==> src/rtl/rvga_types.sv <==
// rtl/rvga_types.sv - shared word type and memory arbiter state encoding
package rvga_types;

   typedef logic [31:0] rvga_word;

   typedef enum logic [1:0] {
      IDLE    = 2'd0,
      BUSY_IF = 2'd1,
      BUSY_DM = 2'd2
   } arb_state_e;

endpackage

==> src/rtl/dff.sv <==
// rtl/dff.sv - plain register with asynchronous active-high clear
module dff #(
   parameter int WIDTH = 1
) (
   input  logic             clk_i,
   input  logic             rst_i,
   input  logic [WIDTH-1:0] d_i,
   output logic [WIDTH-1:0] q_o
);

   // clear to zero on reset, otherwise follow d every rising edge
   always_ff @(posedge clk_i or posedge rst_i) begin
      if (rst_i) q_o <= '0;
      else       q_o <= d_i;
   end

endmodule

==> src/rtl/mem_arb_starve.sv <==
// rtl/mem_arb_starve.sv - counts consecutive data grants while fetch waits
module mem_arb_starve #(
   parameter int starve_limit_p = 4
) (
   input  logic clk_i,
   input  logic rst_i,
   input  logic idle_i,
   input  logic if_req_i,
   input  logic dm_grant_i,
   input  logic if_grant_i,
   output logic starve_o
);

   localparam int CNT_W = ($clog2(starve_limit_p + 1) > 3) ? $clog2(starve_limit_p + 1) : 3;
   localparam logic [CNT_W-1:0] LIMIT = CNT_W'(starve_limit_p);

   logic [CNT_W-1:0] cnt_d;
   logic [CNT_W-1:0] cnt_q;

   // a fetch grant or an idle cycle with no fetch waiting restarts the count;
   // it saturates at the limit so the fetch stays favoured until served
   always_comb begin
      cnt_d = cnt_q;
      if (if_grant_i) begin
         cnt_d = '0;
      end else if (idle_i && !if_req_i) begin
         cnt_d = '0;
      end else if (dm_grant_i && if_req_i && (cnt_q < LIMIT)) begin
         cnt_d = cnt_q + 1'b1;
      end
   end

   dff #(.WIDTH(CNT_W)) u_cnt (.clk_i(clk_i), .rst_i(rst_i), .d_i(cnt_d), .q_o(cnt_q));

   assign starve_o = (cnt_q >= LIMIT);

endmodule

==> src/rtl/mem_arbiter.sv <==
// rtl/mem_arbiter.sv - fetch/data single-port memory arbiter (MEM_ARB_FAIR_EN adds fetch anti-starvation)
module mem_arbiter
   import rvga_types::*;
#(
   parameter int starve_limit_p = 4
) (
   input  logic       clk_i,
   input  logic       rst_i,
   input  logic       if_req_v_i,
   input  rvga_word   if_addr_i,
   output rvga_word   if_rdata_o,
   output logic       if_done_o,
   output logic       if_stall_v_o,
   input  logic       dm_req_v_i,
   input  logic       dm_we_i,
   input  logic [3:0] dm_wmask_i,
   input  rvga_word   dm_addr_i,
   input  rvga_word   dm_wdata_i,
   output rvga_word   dm_rdata_o,
   output logic       dm_done_o,
   output logic       mem_req_v_o,
   output logic       mem_we_o,
   output logic [3:0] mem_wmask_o,
   output rvga_word   mem_addr_o,
   output rvga_word   mem_wdata_o,
   input  rvga_word   mem_rdata_i,
   input  logic       mem_ack_i
);

   if (starve_limit_p < 1) begin : g_bad_limit
      $error("starve_limit_p must be at least 1");
   end

   logic [1:0] state_d, state_q;
   logic       mem_req_v_d, mem_req_v_q;
   logic       mem_we_d, mem_we_q;
   logic [3:0] mem_wmask_d, mem_wmask_q;
   rvga_word   mem_addr_d, mem_addr_q;
   rvga_word   mem_wdata_d, mem_wdata_q;

   logic idle, grant_dm, grant_if, fetch_force;

   assign idle = (state_q == IDLE);

`ifdef MEM_ARB_FAIR_EN
   logic starve;

   mem_arb_starve #(.starve_limit_p(starve_limit_p)) u_starve (
      .clk_i      (clk_i),
      .rst_i      (rst_i),
      .idle_i     (idle),
      .if_req_i   (if_req_v_i),
      .dm_grant_i (grant_dm),
      .if_grant_i (grant_if),
      .starve_o   (starve)
   );

   assign fetch_force = starve & if_req_v_i;
`else
   assign fetch_force = 1'b0;
`endif

   assign grant_dm = idle & dm_req_v_i & ~fetch_force;
   assign grant_if = idle & if_req_v_i & (~dm_req_v_i | fetch_force);

   // arbitrate in IDLE, latch the winner's request, release on memory ack
   always_comb begin
      state_d     = state_q;
      mem_req_v_d = mem_req_v_q;
      mem_we_d    = mem_we_q;
      mem_wmask_d = mem_wmask_q;
      mem_addr_d  = mem_addr_q;
      mem_wdata_d = mem_wdata_q;
      case (state_q)
         IDLE: begin
            if (grant_dm) begin
               state_d     = BUSY_DM;
               mem_req_v_d = 1'b1;
               mem_we_d    = dm_we_i;
               mem_wmask_d = dm_wmask_i;
               mem_addr_d  = dm_addr_i;
               mem_wdata_d = dm_wdata_i;
            end else if (grant_if) begin
               state_d     = BUSY_IF;
               mem_req_v_d = 1'b1;
               mem_we_d    = 1'b0;
               mem_wmask_d = 4'h0;
               mem_addr_d  = if_addr_i;
               mem_wdata_d = '0;
            end
         end
         BUSY_IF, BUSY_DM: begin
            if (mem_ack_i) begin
               state_d     = IDLE;
               mem_req_v_d = 1'b0;
            end
         end
         default: begin
            state_d     = IDLE;
            mem_req_v_d = 1'b0;
         end
      endcase
   end

   dff #(.WIDTH(2))  u_state (.clk_i(clk_i), .rst_i(rst_i), .d_i(state_d),     .q_o(state_q));
   dff #(.WIDTH(1))  u_req_v (.clk_i(clk_i), .rst_i(rst_i), .d_i(mem_req_v_d), .q_o(mem_req_v_q));
   dff #(.WIDTH(1))  u_we    (.clk_i(clk_i), .rst_i(rst_i), .d_i(mem_we_d),    .q_o(mem_we_q));
   dff #(.WIDTH(4))  u_wmask (.clk_i(clk_i), .rst_i(rst_i), .d_i(mem_wmask_d), .q_o(mem_wmask_q));
   dff #(.WIDTH(32)) u_addr  (.clk_i(clk_i), .rst_i(rst_i), .d_i(mem_addr_d),  .q_o(mem_addr_q));
   dff #(.WIDTH(32)) u_wdata (.clk_i(clk_i), .rst_i(rst_i), .d_i(mem_wdata_d), .q_o(mem_wdata_q));

   assign mem_req_v_o = mem_req_v_q;
   assign mem_we_o    = mem_we_q;
   assign mem_wmask_o = mem_wmask_q;
   assign mem_addr_o  = mem_addr_q;
   assign mem_wdata_o = mem_wdata_q;

   // completion is combinational on ack; reset clears state so no pulse escapes
   assign if_done_o    = (state_q == BUSY_IF) & mem_ack_i & ~rst_i;
   assign dm_done_o    = (state_q == BUSY_DM) & mem_ack_i & ~rst_i;
   assign if_rdata_o   = if_done_o ? mem_rdata_i : '0;
   assign dm_rdata_o   = (dm_done_o & ~mem_we_q) ? mem_rdata_i : '0;
   assign if_stall_v_o = if_req_v_i & ~if_done_o;

endmodule

==> config.mk <==
export PLATFORM = ihp-sg13g2
export DESIGN_NAME = mem_arbiter
export DESIGN_NICKNAME = d
export VERILOG_FILES = /design/src/rtl/rvga_types.sv /design/src/rtl/dff.sv /design/src/rtl/mem_arb_starve.sv /design/src/rtl/mem_arbiter.sv
export SDC_FILE = /design/constraint.sdc
export NUM_CORES = 1
export LEC_CHECK = 0
export BUFFER_PORTS_ARGS = -buffer_cell sg13g2_buf_2
export CAP_MARGIN = 20
export CELL_PAD_IN_SITES_DETAIL_PLACEMENT = 1
export CELL_PAD_IN_SITES_GLOBAL_PLACEMENT = 1
export CORE_MARGIN = 25
export CORE_UTILIZATION = 30
export DETAILED_ROUTE_END_ITERATION = 12
export PLACE_DENSITY_LB_ADDON = 0.3
export SYNTH_ARGS = -nofsm -noshare
export SYNTH_HDL_FRONTEND = slang
export SYNTH_SLANG_ARGS = --single-unit
==> constraint.sdc <==
create_clock -name clk_i -period 1.7 [get_ports clk_i]
set_input_delay 0.17 -clock clk_i [delete_from_list [all_inputs] [get_ports clk_i]]
set_output_delay 0.17 -clock clk_i [all_outputs]
set_load 0.01 [all_outputs]
==> results.sh, run 1 <==
export IMPL_status="complete, but fails checks"
export IMPL_violations="max-fanout violations"
export IMPL_die_x_um=199
export IMPL_whs_path_depth=3
export IMPL_worst_r2r_cell_count=6
export IMPL_slew_headroom=0.858
export IMPL_drc_errors=0
export IMPL_wirelength_um=22900
export IMPL_insertion_delay_ns=0.29
export IMPL_drt_iter0_drc=138
export IMPL_grt_pass1_wl_um=31700
export IMPL_fin_setup_tns_ns=0
export IMPL_cts_hold_buf=0
export IMPL_setup_slack_ns=0.163
export IMPL_startpoint_type="flop"
export IMPL_fin_crit_sh=0.904
export IMPL_grt_use_metal2=0.177
export IMPL_tightest_slew_ns=0.357
export IMPL_htreeDepth=4
export IMPL_overflow=0
export IMPL_synth_largest_area_cell="dfrbpq_1"
export IMPL_dieArea_mm2=0.0396
export IMPL_cts_num_sinks=72
export IMPL_ys_ff_latch=72
export IMPL_avgSynthCellArea_um2=18.6
export IMPL_multi_input_area_mm2=0.00258
export IMPL_grt_use_metal4=0.000901
export IMPL_rsz0062_at_grt="false"
export IMPL_hold_viol=0
export IMPL_synth_most_common_cell="dfrbpq_1"
export IMPL_drive_above_1_share=0.433
export IMPL_crit_type="reg2out"
export IMPL_routedWlPerCell_um=33.3
export IMPL_setup_worst_path_end_class="output pin"
export IMPL_start_util=0.304
export IMPL_ys_seq_area_frac=0.530
export IMPL_p_per_area_mw_per_mm2=753
export IMPL_yosysUniqueCellTypes=18
export IMPL_fin_crit_ns=1.54
export IMPL_rows=39
export IMPL_via_count=3574
export IMPL_hold_start="dm_wdata_i[10]"
export IMPL_register_area_mm2=0.00353
export IMPL_synth_commonest_cells="dfrbpq_1 (72), and2_1 (64), mux2_1 (64)"
export IMPL_synthFlopType="dfrbpq_1"
export IMPL_numCtsBuffers=17
export IMPL_synth_nets=496
export IMPL_leakagePower_nw=751
export IMPL_hp_class="in2reg"
export IMPL_grt_pass1_vias=3994
export IMPL_tritoncts="done"
export IMPL_place_ws_ns=0.304
export IMPL_crit_required_ns=1.53
export IMPL_r2r_start="u_state.q_o[0]"
export IMPL_skew_ns=0.00176
export IMPL_ios=275
export IMPL_grtUsageTotal=0.0749
export IMPL_clk_pin_slew_ns=0.03
export IMPL_maxCapViolCount=0
export IMPL_n_tap_cell=0
export IMPL_root_buffer="buf_8"
export IMPL_setup_viol=0
export IMPL_die_height_um=199
export IMPL_peakVddDrop_mv=19.9
export IMPL_port_buffers=274
export IMPL_core_region_area_mm2=0.0219
export IMPL_place_congestion=0.634
export IMPL_finalMaxSlewViolations=0
export IMPL_dr_pass1_iters=4
export IMPL_fillers=1534
export IMPL_fmax_mhz=651
export IMPL_grt_max_degree=17
export IMPL_crit_fanout=8
export IMPL_area_delta_synth_final_pct=50.7
export IMPL_gr_usage_metal3=0.127
export IMPL_drv_fanout=1
export IMPL_netlist_instances=358
export IMPL_syn_area_mm2=0.00666
export IMPL_synth_warnings=1
export IMPL_busiest_layer="Metal2"
export IMPL_avgViaCountPerCell=5.19
export IMPL_diodes=0
export IMPL_antenna_found_initial=0
export IMPL_detailedPlacementHpwl_um=20100
export IMPL_worstPathArrival_ns=1.37
export IMPL_reg2reg_slack_ns=0.33
export IMPL_p_total_w=0.00755
export IMPL_ys_top_cells_by_area="dfrbpq_1 (53%), mux2_1 (17%), and2_1 (8.7%), o21ai_1 (5.3%), nand3_1 (5.0%)"
export IMPL_clockBufferDepth=2
export IMPL_whs_endpoint="u_wdata.q_o[10]"
export IMPL_r2r_end="u_wdata.q_o[2]"
export IMPL_antenna_left=0
export IMPL_synth_top_area_frac=0.530
export IMPL_fin_nets=820
-- state kept, by name, indices dropped and copies added (netlist names) --
name	cells
u_we.q_o	1
u_wmask.q_o	4
u_wdata.q_o	32
u_addr.q_o	32
u_state.q_o	2
u_req_v.q_o	1
-- kinds of logic after synthesis --
family / after synthesis / share of synthesized area
AO/OA/AOI/OAI: 41 / 0.0561
buffers and inverters: 68 / 0.0831
flip-flops: 72 / 0.530
AND/OR/NAND/NOR: 113 / 0.156
multiplexers: 64 / 0.174
-- final cells by class --
cell class	instances	area share
clock inverters	8	0.00434
clock buffers	17	0.0747
multi-input cells	218	0.257
repair buffers	331	0.290
inverters	42	0.0228
flip-flops and latches	72	0.352
-- critical path, stage by stage, from the launching register on --
cell,delay (ns)
dfrbpq_1,0.24
inv_1,0.06
nor3_2,0.20
buf_1,0.17
buf_1,0.18
and2_1,0.13
buf_2,0.09
-- routing by layer --
layer	share of wire	routed length (µm)	up-vias
Metal4	0.0078	178	2
Metal1	-	-	1895
Metal2	0.50	11500	1655
Metal5	0.0025	58	-
Metal3	0.49	11200	22
-- power by group --
part | internal [W] | switching (W)
Combinational | 0.000972 | 0.000974
Clock | 0.00142 | 0.000575
Sequential | 0.00334 | 0.000268
-- metrics by stage --
stage / utilization / hold slack [ns] / cells / cell area, µm²
global placement: 0.423 / 0.289 / 663 / 9240
floorplan: - / 0.269 / 358 / 6660
finish: 0.459 / 0.0457 / 688 / 10000
CTS: 0.459 / 0.0324 / 688 / 10000
global route: 0.459 / 0.0233 / 688 / 10000
detailed placement: 0.423 / 0.293 / 663 / 9240
-- how the worst max path moves through the flow --
stage,from,end,slack (ns),cells past startpoint
4_1_cts,u_state.q_o[1],dm_rdata_o[6],0.11,5
6_report,u_state.q_o[0],if_rdata_o[25],0.16,6
3_5_place_dp,u_state.q_o[0],u_wdata.q_o[2],0.30,6
2_1_floorplan,rst_i,u_addr.q_o[0],0.07,1
3_3_place_gp,u_state.q_o[0],u_wdata.q_o[8],0.37,6
5_1_grt,u_state.q_o[1],dm_rdata_o[23],0.03,5
-- cell usage in the layout, fill, tap and decap left out --
cell type,Yosys,layout
a22oi_1,1,1
buf_1,7,53
buf_16,0,16
nand2b_1,1,1
o21ai_1,39,39
nor2_1,5,5
and2_1,64,64
a21oi_1,1,1
nor2b_1,2,2
nor4_2,1,1
buf_8,7,1
nand2b_2,1,1
nor3_1,1,1
nor3_2,1,1
dfrbpq_1,72,72
nand3_1,37,37
mux2_1,64,64
buf_2,12,278
inv_1,42,50
-- repair_timing --
action | in CTS | in global routing
setup buffers | 0 | 0
resized for setup | 0 | 0
setup endpoints to repair | 0 | 8
No activity file was read; power rests on OpenSTA's default activity.
==> run 2: changes to the inputs <==
- CORE_ASPECT_RATIO: not set -> 0.5
==> run 2 against run 1 <==
Against the previous run:
- the flow still finishes with violations (max-fanout violations)
- critical path depth is 1 lower
- fmax grew 0.20%
- first-iteration DRC count rose by 51%
- design area down 0.20%
- clock skew rose by 0.0016 ns
- utilization increased by 0.89 points
- cell count decreased by 0.58%
- global-route usage grew 0.083 points
- die area rose by 2.3%
- sequential cell count is the same
- critical path type unchanged
==> results.sh, run 2 (synthesis gave the netlist of run 1 again) <==
export IMPL_status="complete, but fails checks"
export IMPL_violations="max-fanout violations"
export IMPL_place_congestion=0.623
export IMPL_drv_fanout=1
export IMPL_rsz0062_at_grt="false"
export IMPL_antenna_left=0
export IMPL_startpoint_type="flop"
export IMPL_grt_pass1_wl_um=33300
export IMPL_layout_commonest_cell="buf_2"
export IMPL_cts_setup_buffers=0
export IMPL_setup_slack_ns=0.166
export IMPL_clk_pin_slew_ns=0.03
export IMPL_start_util=0.311
export IMPL_cts_num_sinks=72
export IMPL_skew_ns=0.00340
export IMPL_critPathMaxStageDelay_ns=0.28
export IMPL_register_area_mm2=0.00353
export IMPL_p_per_area_mw_per_mm2=758
export IMPL_drc_errors=0
export IMPL_drive_above_1_share=0.443
export IMPL_placed_area_mm2=0.00922
export IMPL_ios=275
export IMPL_cpLargestDelayFamily="simple AND/OR/NAND/NOR gates"
export IMPL_numCtsBuffers=17
export IMPL_setup_worst_path_end_class="output pin"
export IMPL_port_buffers=274
export IMPL_avgViaCountPerCell=5.24
export IMPL_diodes=0
export IMPL_worstPathArrival_ns=1.36
export IMPL_dr_pass1_iters=4
export IMPL_wirelength_um=23800
export IMPL_crit_type="reg2out"
export IMPL_via_count=3586
export IMPL_dieArea_mm2=0.0405
export IMPL_grtUsageTotal=0.0757
export IMPL_fin_setup_tns_ns=0
export IMPL_final_cell_mix="buf_2 (283), dfrbpq_1 (72), mux2_1 (64), and2_1 (64), inv_1 (50)"
export IMPL_area_delta_synth_final_pct=50.4
export IMPL_fin_crit_sh=0.902
export IMPL_drt_iter0_drc=208
export IMPL_crit_required_ns=1.53
export IMPL_fmax_mhz=652
export IMPL_grt_pass1_vias=3947
export IMPL_n_tap_cell=0
export IMPL_fin_area_mm2=0.0100
export IMPL_tritoncts="done"
export IMPL_rows=27
export IMPL_routedWlPerCell_um=34.7
export IMPL_fillers=1502
export IMPL_hp_class="in2reg"
export IMPL_cp_slowest_cell="nor4_2"
export IMPL_insertion_delay_ns=0.29
export IMPL_detailedPlacementHpwl_um=20500
export IMPL_place_ws_ns=0.402
export IMPL_maxCapViolCount=0
export IMPL_reg_top3="u_addr.q_o: 32 flops, u_wdata.q_o: 32 flops, u_wmask.q_o: 4 flops"
export IMPL_htreeDepth=4
export IMPL_p_total_w=0.00759
export IMPL_tightest_slew_ns=0.342
export IMPL_grt_max_degree=17
export IMPL_die_height_um=155
export IMPL_worst_path_buf_inv=3
export IMPL_antenna_found_initial=0
export IMPL_setup_viol=0
export IMPL_die_x_um=261
export IMPL_leakagePower_nw=725
export IMPL_peakVddDrop_mv=7.90
export IMPL_fin_nets=816
export IMPL_hold_viol=0
export IMPL_crit_path_cell_trace="inv_1, nor4_2, buf_1, and2_1, buf_2"
export IMPL_fin_crit_ns=1.53
export IMPL_overflow=0
export IMPL_finalMaxSlewViolations=0
export IMPL_core_region_area_mm2=0.0214
export IMPL_crit_fanout=8
export IMPL_clockBufferDepth=2
export IMPL_slew_headroom=0.864
export IMPL_root_buffer="buf_8"
export IMPL_multi_input_area_mm2=0.00258
run 2: per-stage QoR:
stage / hold slack (ns) / instances / util
after detailed placement: 0.289 / 659 / 0.431
after global placement: 0.287 / 659 / 0.431
after CTS: 0.0194 / 684 / 0.468
final: 0.0460 / 684 / 0.468
after floorplan: 0.269 / 358 / -
after global routing: 0.0286 / 684 / 0.468
run 2: power breakdown:
part,internal (W),switching (W),total (W)
logic,0.000981,0.00101,0.00199
clock network,0.00142,0.000586,0.00201
registers,0.00334,0.000247,0.00359
run 2: worst paths after layout:
path                                       from         endpoint  slack (ns)  depth (start not counted)
min in group asynchronous                 rst_i   u_addr.q_o[30]        0.20                          2
worst min register to register  u_wdata.q_o[19]  u_wdata.q_o[19]        0.30                          2
worst max register to register   u_state.q_o[0]   u_wdata.q_o[3]        0.46                          7
worst min-delay path             dm_wdata_i[19]  u_wdata.q_o[19]        0.05                          3
worst max-delay path             u_state.q_o[1]    dm_rdata_o[8]        0.17                          5
max in group asynchronous                 rst_i  u_wdata.q_o[18]        1.03                          4
run 2: layout make-up:
class	instances	share of cell area
clock buffer	17	0.0748
timing repair buffer	327	0.288
clock inverter	8	0.00435
multi-input combinational	218	0.257
sequential	72	0.352
inverter	42	0.0228
run 2: metal layers:
metal,GRT usage,wire (µm),vias up
Metal2,0.213,14800,1685
Metal5,0,0,-
Metal3,0.102,8660,20
Metal4,0.00163,270,0
Metal1,-,-,1881
run 2: timing repair:
action,4_1_cts,5_1_grt
setup endpoints to repair,0,14
hold buffers,0,0
hold endpoints to repair,0,0
resized for setup,0,0
run 2: tightest hold or removal path, cell delays in order:
cell     delay (ns)
buf_2          0.06
nand3_1        0.03
o21ai_1        0.04
==> run 3: changes to the inputs <==
- BUFFER_PORTS_ARGS: -buffer_cell sg13g2_buf_2 -> not set
- CAP_MARGIN: 20 -> not set
- CORE_UTILIZATION: 30 -> 42
- DONT_BUFFER_PORTS: not set -> 1
==> run 3 against run 2 <==
Against the previous run:
- the flow finishes with violations (negative hold slack, max-fanout violations)
- clock-buffer cell count unchanged
- sequential cell count did not move
- worst hold slack worse by 0.052 ns
- sequential share of layout area up 8.4 points
- utilization increased by 5.5 points
- via count down 20%
- sequential power up 10%
- power decreased by 7.7%
- critical path type unchanged
- largest power group unchanged
==> results.sh, run 3 (synthesis gave the netlist of run 1 again) <==
export IMPL_status="complete, but fails checks"
export IMPL_violations="negative hold slack, max-fanout violations"
export IMPL_layout_commonest_cell="dfrbpq_1"
export IMPL_n_tap_cell=0
export IMPL_hold_viol=3
export IMPL_crit_required_ns=1.53
export IMPL_grtUsageTotal=0.0830
export IMPL_avgViaCountPerCell=6.54
export IMPL_drv_fanout=1
export IMPL_port_buffers=0
export IMPL_core_region_area_mm2=0.0154
export IMPL_antenna_left=0
export IMPL_metal4WireLength_um=268
export IMPL_clk_pin_slew_ns=0.03
export IMPL_tritoncts="done"
export IMPL_cpLargestDelayFamily="buffers and inverters"
export IMPL_final_cell_mix="dfrbpq_1 (72), mux2_1 (64), and2_1 (64)"
export IMPL_ctsResizeCount=0
export IMPL_wl_metal2_um=11600
export IMPL_hp_class="in2reg"
export IMPL_final_core_util=0.523
export IMPL_cp_slowest_cell="dfrbpq_1"
export IMPL_fin_crit_sh=0.902
export IMPL_setup_worst_path_end_class="output pin"
export IMPL_rows=23
export IMPL_rsz0062_at_grt="false"
export IMPL_worstPathArrival_ns=1.36
export IMPL_metal3WireLength_um=8580
export IMPL_fmax_mhz=652
export IMPL_area_delta_synth_final_pct=21.3
export IMPL_drt_iter0_drc=209
export IMPL_dieArea_mm2=0.0317
export IMPL_start_util=0.431
export IMPL_setup_viol=0
export IMPL_root_buffer="buf_8"
export IMPL_detailedPlacementHpwl_um=16500
export IMPL_fin_crit_ns=1.53
export IMPL_maxCapViolCount=0
export IMPL_ios=275
export IMPL_dr_pass1_iters=4
export IMPL_critPathMaxStageDelay_ns=0.25
export IMPL_grt_pass1_vias=2983
export IMPL_drive_above_1_share=0.0595
export IMPL_finalMaxSlewViolations=0
export IMPL_numCtsBuffers=17
export IMPL_reg_top3="u_addr.q_o: 32 flops, u_wdata.q_o: 32 flops, u_wmask.q_o: 4 flops"
export IMPL_path_common_cell="buf_1"
export IMPL_crit_fanout=8
export IMPL_crit_type="reg2out"
export IMPL_startpoint_type="flop"
export IMPL_wirelength_um=20500
export IMPL_grt_pass1_wl_um=28200
export IMPL_crit_path_cell_trace="inv_1, nor4_2, buf_1, buf_1, and2_1"
export IMPL_routedWlPerCell_um=46.8
export IMPL_holdWs_ns=-0.00637
export IMPL_insertion_delay_ns=0.29
export IMPL_fin_nets=569
export IMPL_worst_path_buf_inv=3
export IMPL_place_congestion=0.750
export IMPL_overflow=0
export IMPL_die_height_um=139
export IMPL_antenna_found_initial=0
export IMPL_tightest_slew_ns=0.329
export IMPL_cts_num_sinks=72
export IMPL_via_count=2857
export IMPL_grt_max_degree=73
export IMPL_peakVddDrop_mv=6.51
export IMPL_fillers=945
export IMPL_die_x_um=228
export IMPL_drc_errors=0
export IMPL_diodes=0
export IMPL_htreeDepth=4
export IMPL_slew_headroom=0.869
export IMPL_p_per_area_mw_per_mm2=866
export IMPL_clockBufferDepth=2
export IMPL_skew_ns=0.00461
export IMPL_leakagePower_nw=489
export IMPL_fin_setup_tns_ns=0
==> run 3: cell types whose count changed in the layout (fill, tap and decap cells not counted), sizes merged <==
cell         previous run  this run
dlygate4sd3             0        37
buf                   344        60
==> run 3: final cells by class <==
class,instances,area [µm²],area share
flip-flops and latches,72,3530,0.437
multi-input cells,218,2580,0.319
repair buffers,80,953,0.118
clock buffers,17,749,0.0928
inverters,42,229,0.0283
clock inverters,8,43.5,0.00539
==> run 3: final timing paths <==
path | depth (start not counted) | end | slack [ns] | from
hold / removal | 2 | u_we.q_o | -0.006 | dm_req_v_i
min in group asynchronous | 1 | u_state.q_o[1] | 0.22 | rst_i
max in group asynchronous | 3 | u_wdata.q_o[5] | 1.03 | rst_i
setup reg to reg | 5 | u_addr.q_o[17] | 0.38 | u_state.q_o[1]
hold reg to reg | 2 | u_wdata.q_o[9] | 0.33 | u_wdata.q_o[9]
setup / recovery | 5 | dm_rdata_o[28] | 0.17 | u_state.q_o[1]
==> run 3: power breakdown <==
| group | switching, W | total, W | internal [W] |
|---|---|---|---|
| Combinational | 0.000495 | 0.00104 | 0.000544 |
| Clock | 0.000581 | 0.00200 | 0.00142 |
| Sequential | 0.000612 | 0.00396 | 0.00335 |
==> run 3: worst reg2reg max path, delay by kind of cell, from the launching register on <==
family        cells  stage delay [ns]
mux               1             0.22
simple gates      2             0.35
buf+inv           2             0.40
flops             1             0.23
==> run 3: repair_timing <==
| item | in CTS | in global routing |
|---|---|---|
| endpoints found under the hold margin | 37 | 0 |
| setup endpoints to repair | 0 | 8 |
| hold buffers | 37 | 0 |
| setup buffers | 0 | 2 |
==> run 3: layer usage <==
metal | vias to the layer above | track usage | part of all wire
Metal1 | 1384 | - | -
Metal2 | 1414 | 0.223 | 0.57
Metal3 | 57 | 0.120 | 0.42
Metal4 | 2 | 0 | 0.013
Metal5 | - | 0 | 0.0012
==> run 3: metrics by stage <==
stage | total power [W] | instance area [µm²] | hold WS [ns] | cells | worst slack (ns)
final | 0.00700 | 8080 | -0.00637 | 437 | 0.166
after global placement | 0.00491 | 6670 | 0.271 | 373 | 0.418
after global routing | 0.00731 | 8080 | 0.00193 | 437 | 0.0428
after floorplan | 0.00458 | 6660 | 0.269 | 358 | 0.0677
after detailed placement | 0.00497 | 6670 | 0.277 | 373 | 0.352
after CTS | 0.00706 | 8060 | 0.000821 | 435 | 0.0494
